[src/rtl/i2cs_reg_bank.sv]
`default_nettype none
// +----------------------------------------------------------------------------+
// | Module   : i2cs_reg_bank                                                   |
// | Brief    : Slave-domain shadow/active register bank fed by the I2C master  |
// |            CDC write stream. Shadow writes become active on a commit       |
// |            (hardware pulse or control write) or immediately in imm mode.   |
// | Revision : 1.0 - initial release                                           |
// +----------------------------------------------------------------------------+
module i2cs_reg_bank #(
  parameter int         REG_NUM   = 16,
  parameter logic [7:0] BASE_ADDR = 8'h00,
  parameter logic [7:0] CTRL_ADDR = 8'hFF,
  parameter logic [7:0] RST_VAL   = 8'h00
) (
  input  logic                 i2cs_clk,
  input  logic                 i2cs_rst_n,
  input  logic [7:0]           i_i2cm_wr_addr,
  input  logic [7:0]           i_i2cm_wr_data,
  input  logic                 i_i2cm_wr_en,
  input  logic                 i_commit,
  input  logic [7:0]           i_reg_rd_addr,
  input  logic                 i_err_clr,
  output logic [7:0]           o_reg_rd_data,
  output logic [REG_NUM*8-1:0] o_reg_active,
  output logic                 o_pend,
  output logic                 o_commit_done,
  output logic                 o_addr_err,
  output logic [7:0]           o_wr_cnt
);

  localparam int         c_IDX_W   = (REG_NUM > 1) ? $clog2(REG_NUM) : 1;
  localparam logic [7:0] c_REG_NUM = 8'(REG_NUM);

  typedef enum logic [1:0] {
    ST_IDLE   = 2'd0,
    ST_PEND   = 2'd1,
    ST_COMMIT = 2'd2
  } state_t;

  state_t state_q, state_d;

  logic [7:0] shadow_q [REG_NUM];
  logic [7:0] shadow_d [REG_NUM];
  logic [7:0] active_q [REG_NUM];
  logic [7:0] active_d [REG_NUM];
  logic       imm_q, imm_d;
  logic       addr_err_q, addr_err_d;
  logic [7:0] wr_cnt_q, wr_cnt_d;
  logic [7:0] rd_data_q, rd_data_d;

  // Decode: the 8-bit offset wraps, so addresses below BASE_ADDR land out of range.
  logic [7:0]         w_wr_off;
  logic [c_IDX_W-1:0] w_wr_idx;
  logic               w_wr_hit;
  logic               w_ctrl_wr;
  logic               w_data_wr;
  logic               w_miss_wr;
  logic               w_commit_req;
  logic [7:0]         w_rd_off;
  logic [c_IDX_W-1:0] w_rd_idx;

  assign w_wr_off     = i_i2cm_wr_addr - BASE_ADDR;
  assign w_wr_idx     = w_wr_off[c_IDX_W-1:0];
  assign w_wr_hit     = (w_wr_off < c_REG_NUM);
  assign w_data_wr    = i_i2cm_wr_en && w_wr_hit;
  assign w_ctrl_wr    = i_i2cm_wr_en && !w_wr_hit && (i_i2cm_wr_addr == CTRL_ADDR);
  assign w_miss_wr    = i_i2cm_wr_en && !w_wr_hit && (i_i2cm_wr_addr != CTRL_ADDR);
  assign w_commit_req = i_commit || (w_ctrl_wr && i_i2cm_wr_data[1]);
  assign w_rd_off     = i_reg_rd_addr - BASE_ADDR;
  assign w_rd_idx     = w_rd_off[c_IDX_W-1:0];

  // Commit FSM next state; a write inside COMMIT re-arms PEND for the next copy.
  always_comb begin
    state_d = state_q;
    case (state_q)
      ST_IDLE:   if (w_data_wr && !imm_q) state_d = ST_PEND;
      ST_PEND:   if (w_commit_req)        state_d = ST_COMMIT;
      ST_COMMIT: state_d = (w_data_wr && !imm_q) ? ST_PEND : ST_IDLE;
      default:   state_d = ST_IDLE;
    endcase
  end

  // Register-file next state: commit copies pre-write shadow, immediate write overrides.
  always_comb begin
    for (int k = 0; k < REG_NUM; k++) begin
      shadow_d[k] = shadow_q[k];
      active_d[k] = state_q == ST_COMMIT ? shadow_q[k] : active_q[k];
    end
    imm_d      = imm_q;
    addr_err_d = addr_err_q;
    wr_cnt_d   = wr_cnt_q;
    if (w_data_wr) begin
      shadow_d[w_wr_idx] = i_i2cm_wr_data;
      if (imm_q) active_d[w_wr_idx] = i_i2cm_wr_data;
      wr_cnt_d = wr_cnt_q + 8'd1;
    end
    if (w_ctrl_wr) imm_d = i_i2cm_wr_data[0];
    if (w_miss_wr)      addr_err_d = 1'b1;
    else if (i_err_clr) addr_err_d = 1'b0;
  end

  // Read mux, registered on the next edge.
  always_comb begin
    rd_data_d = 8'h00;
    if (w_rd_off < c_REG_NUM)          rd_data_d = active_q[w_rd_idx];
    else if (i_reg_rd_addr == CTRL_ADDR) rd_data_d = {6'b0, o_pend, imm_q};
  end

  // State and storage registers; reset abandons any in-flight commit.
  always_ff @(posedge i2cs_clk or negedge i2cs_rst_n) begin
    if (!i2cs_rst_n) begin
      state_q    <= ST_IDLE;
      imm_q      <= 1'b0;
      addr_err_q <= 1'b0;
      wr_cnt_q   <= 8'h00;
      rd_data_q  <= 8'h00;
      for (int k = 0; k < REG_NUM; k++) begin
        shadow_q[k] <= RST_VAL;
        active_q[k] <= RST_VAL;
      end
    end else begin
      state_q    <= state_d;
      imm_q      <= imm_d;
      addr_err_q <= addr_err_d;
      wr_cnt_q   <= wr_cnt_d;
      rd_data_q  <= rd_data_d;
      for (int k = 0; k < REG_NUM; k++) begin
        shadow_q[k] <= shadow_d[k];
        active_q[k] <= active_d[k];
      end
    end
  end

  generate
    for (genvar k = 0; k < REG_NUM; k++) begin : g_active_bus
      assign o_reg_active[8*k +: 8] = active_q[k];
    end
  endgenerate

  // Pending is PEND state only: a COMMIT without a fresh write drains to IDLE.
  assign o_pend        = (state_q == ST_PEND);
  assign o_commit_done = (state_q == ST_COMMIT);
  assign o_addr_err    = addr_err_q;
  assign o_wr_cnt      = wr_cnt_q;
  assign o_reg_rd_data = rd_data_q;

endmodule
`default_nettype wire

[config.mk]
export PLATFORM = ihp-sg13g2
export DESIGN_NAME = i2cs_reg_bank
export DESIGN_NICKNAME = d
export VERILOG_FILES = /design/src/rtl/i2cs_reg_bank.sv
export SDC_FILE = /design/constraint.sdc
export NUM_CORES = 1
export LEC_CHECK = 0
export BUFFER_PORTS_ARGS = -buffer_cell sg13g2_buf_2
export CORE_MARGIN = 30
export CORE_UTILIZATION = 58
export DETAILED_ROUTE_END_ITERATION = 12
export GPL_TIMING_DRIVEN = 0
export PLACE_DENSITY_LB_ADDON = 0.08
export SETUP_SLACK_MARGIN = 0.1
export SYNTH_ARGS = -nofsm -noshare
export SYNTH_HDL_FRONTEND = slang
export SYNTH_SLANG_ARGS = --single-unit
[constraint.sdc]
create_clock -name i2cs_clk -period 2.1 [get_ports i2cs_clk]
set_clock_uncertainty 0.15 [all_clocks]
set_input_delay 0.42 -clock i2cs_clk [delete_from_list [all_inputs] [get_ports i2cs_clk]]
set_output_delay 0.42 -clock i2cs_clk [all_outputs]
set_load 0.01 [all_outputs]
==> metrics.md <==
| Metric | Value |
|---|---|
| Outcome | complete, no violations |
| Power share of the sequential group | 57.9% |
| CP delay by family, top | buffers and inverters |
| Register area share after synthesis | 55.8% |
| Max Transition Viols Final | 0 |
| Std-Cell Rows | 53 |
| H-tree Lvls | 3 |
| Worst min path class | in -> reg |
| Clock-pin slew of the registers on the worst-case setup and hold paths | 0.03 ns |
| Largest stage delay, worst path | 0.46 ns |
| Vias in the first global route | 9768 |
| Grt ovf | 0 |
| Cell Area, Synth | 24200 µm² |
| Clock sink count | 276 |
| Post-synth top area cell | dfrbpq_1 |
| Power Dens Cells | 464 nW/µm² |
| Ratio of cells with drive above 1 in the final layout | 19.7% |
| Reported net switching power | 2.23 mW |
| Detailed Route WL | 65700 µm |
| Worst-Margin Slew | 0.570 ns |
| Vias | 9418 |
| Worst EP arrival | 2.00 ns |
| # DRC | 0 |
| Worst skew pair latency | 0.31 ns |
| Non-filler cells, final | 1317 |
| Most frequent CP cell | buf_1 |
| Critical Path Source Type | primary input |
| Syn avg cell area | 24.2 µm² |
| Flip-flop and latch count after synthesis | 276 |
| Core box area | 40900 µm² |
| Area Overhead vs Synth | 17.7% |
| Multi-input gate area | 9730 µm² |
| Dpl cells | 1267 |
| Synth top area cells | dfrbpq_1 56%, mux2_1 29%, mux4_1 3.1% |
| Initial DRT Pass Iterations | 7 |
| Clk network pwr share | 35.3% |
| # nets final | 1342 |
| Die ar. | 69900 µm² |
| Largest net degree at the start of global routing | 9 |
| Post-layout power | 13.2 mW |
| Dpl ws | -0.143 ns |
| Setup ws final | 0.131 ns |
| Hold Vio Cnt, Final | 0 |
| Internal power | 11.0 mW |
| Crit Path Class | in -> reg |
| Crit. End Element | flop |
| Net Count, Synth | 1031 |
| Cell with the most instances after synthesis | mux2_1 |
| Max Cap Viol | 0 |
| Starting density of the core | 59.2% |
| Top-area cell type share of the netlist area | 55.8% |
| DP Area | 26400 µm² |
| Port bufs | 162 |
| Antenna violations before repair | 0 |
| Die width | 264 µm |
| Post-route minimum period | 1.97 ns |
| Yosys warnings | 1 |
| Utilization after layout | 69.7% |
| DP HPWL | 51800 µm |
| Worst path bufs/invs | 3 |
| Design area | 28500 µm² |
| CTS tree | done |
| Max-Slew Margin vs Limit | 77.3% |
| Top cells by count, synth | 389 x mux2_1, 276 x dfrbpq_1, 66 x buf_1 |
| DR vias/cell | 7.15 |
| Top_reg_cell synth | dfrbpq_1 |
| Crit path cell chain | buf_1 -> buf_1 -> buf_1 -> mux4_1 -> mux2_1 -> nand2b_1 -> o21ai_1 |
| Max-fanout violation count | 0 |
| Tap cells | 0 |
| Register area | 13500 µm² |
| Avg WL per Cell | 49.9 µm |
| Yosys cell types | 29 |
| Die height | 264 µm |
| Initial drt markers | 584 |
| Worst hold margin | 0.105 ns |
| Setup violators final | 0 |
| CTS buffer count | 44 |
| Unrepaired setup endpoints after global routing | no |
| Clock Tree Buf Depth | 3 |
| Final period util | 93.8% |
| Ports | 176 |
| Switching power share of the total | 16.8% |
| Root Buffer | buf_8 |
| # fillers | 1729 |
| Leak Pwr | 996 nW |
| GPL Wtd Cong | 0.528 |
| Logic pwr share | 6.8% |
| Diode count | 0 |
| Setup TNS | 0 ns |
| First-pass GRT wire length | 89500 µm |
| WP data required | 2.13 ns |
| Antenna viol nets, final | 0 |
| Peak supply drop | 6060 µV |
| Fmax | 0.508 GHz |
| Syn Inst Count | 1002 |
| Worst-path maximum fanout | 8 |
| All-Layer GR Usage | 12.1% |
| CP max-delay cell | buf_1 |
## cells by family (layout without fill, tap and decap cells)
family                 after synthesis  count (layout)  share of synthesized area (%)
multiplexers                       409             409                           32.3
flip-flops                         276             276                           55.8
AND/OR/NAND/NOR                    154             154                           5.69
buffers and inverters              111             426                           3.99
AO/OA/AOI/OAI                       44              44                           1.69
XOR/XNOR                             8               8                          0.480
## metal layers
metal | GRT usage (%) | routed length, µm | vias up
Metal1 | - | - | 4433
Metal2 | 27.7 | 31000 | 4626
Metal3 | 20.1 | 30500 | 348
Metal4 | 1.36 | 4060 | 11
Metal5 | 0.0942 | 169 | -
## worst paths after layout
check | cells after the start | to | slack (ns) | startpoint
setup / recovery | 7 | o_reg_rd_data[4] | 0.13 | i_reg_rd_addr[2]
hold / removal | 2 | o_addr_err | 0.11 | i_err_clr
setup reg to reg | 8 | o_reg_active[60] | 0.32 | state_q[0]
hold reg to reg | 1 | o_wr_cnt[7] | 0.12 | o_wr_cnt[7]
max in group asynchronous | 5 | o_reg_active[117] | 0.62 | i2cs_rst_n
min in group asynchronous | 3 | shadow_q[94] | 0.51 | i2cs_rst_n
## worst register-to-register path, stage by stage, from the launching register on
cell,delay (ns)
dfrbpq_1,0.19
nand2b_1,0.07
buf_1,0.07
buf_1,0.08
buf_1,0.15
buf_1,0.22
buf_1,0.35
mux2_1,0.25
mux2_1,0.12
## power groups by stage
stage               logic (mW)  registers, mW  clock network, mW
floorplan                0.412           7.70                  0
global placement         0.808           7.77                  0
detailed placement       0.892           7.72                  0
CTS                      0.895           7.66               4.65
global route             0.956           7.68               4.83
finish                   0.894           7.66               4.68
## area by class of cell
class | instances | area share (%)
Sequential cell | 276 | 47.5
Multi-Input combinational cell | 615 | 34.1
Timing Repair Buffer | 265 | 7.86
Clock buffer | 49 | 7.11
Buffer | 105 | 3.29
Inverter | 6 | 0.115
Clock inverter | 1 | 0.0382
## timing repair
action / 4_1_cts / 5_1_grt
gates resized for setup: 4 / 3
hold buffers: 0 / 0
setup buffers: 0 / 0
setup endpoints to repair: 1 / 2
## placed cells by master (no fill, tap or decap), types with 20 or more instances in the layout
| cell | netlist | layout |
|---|---|---|
| nor2_1 | 21 | 21 |
| dfrbpq_1 | 276 | 276 |
| mux4_1 | 20 | 20 |
| nand2b_1 | 23 | 23 |
| buf_1 | 66 | 166 |
| nand2_1 | 27 | 26 |
| nand3_1 | 24 | 24 |
| buf_2 | 22 | 185 |
| buf_16 | 0 | 40 |
| mux2_1 | 389 | 389 |
| o21ai_1 | 22 | 22 |
## registers in the layout, summed over array words and instances (netlist names)
name and cells:
state_q 2, o_reg_rd_data 8, o_wr_cnt 8, shadow_q 128, o_addr_err 1, imm_q 1
o_reg_active 128
No activity file was read; power rests on OpenSTA's default activity.
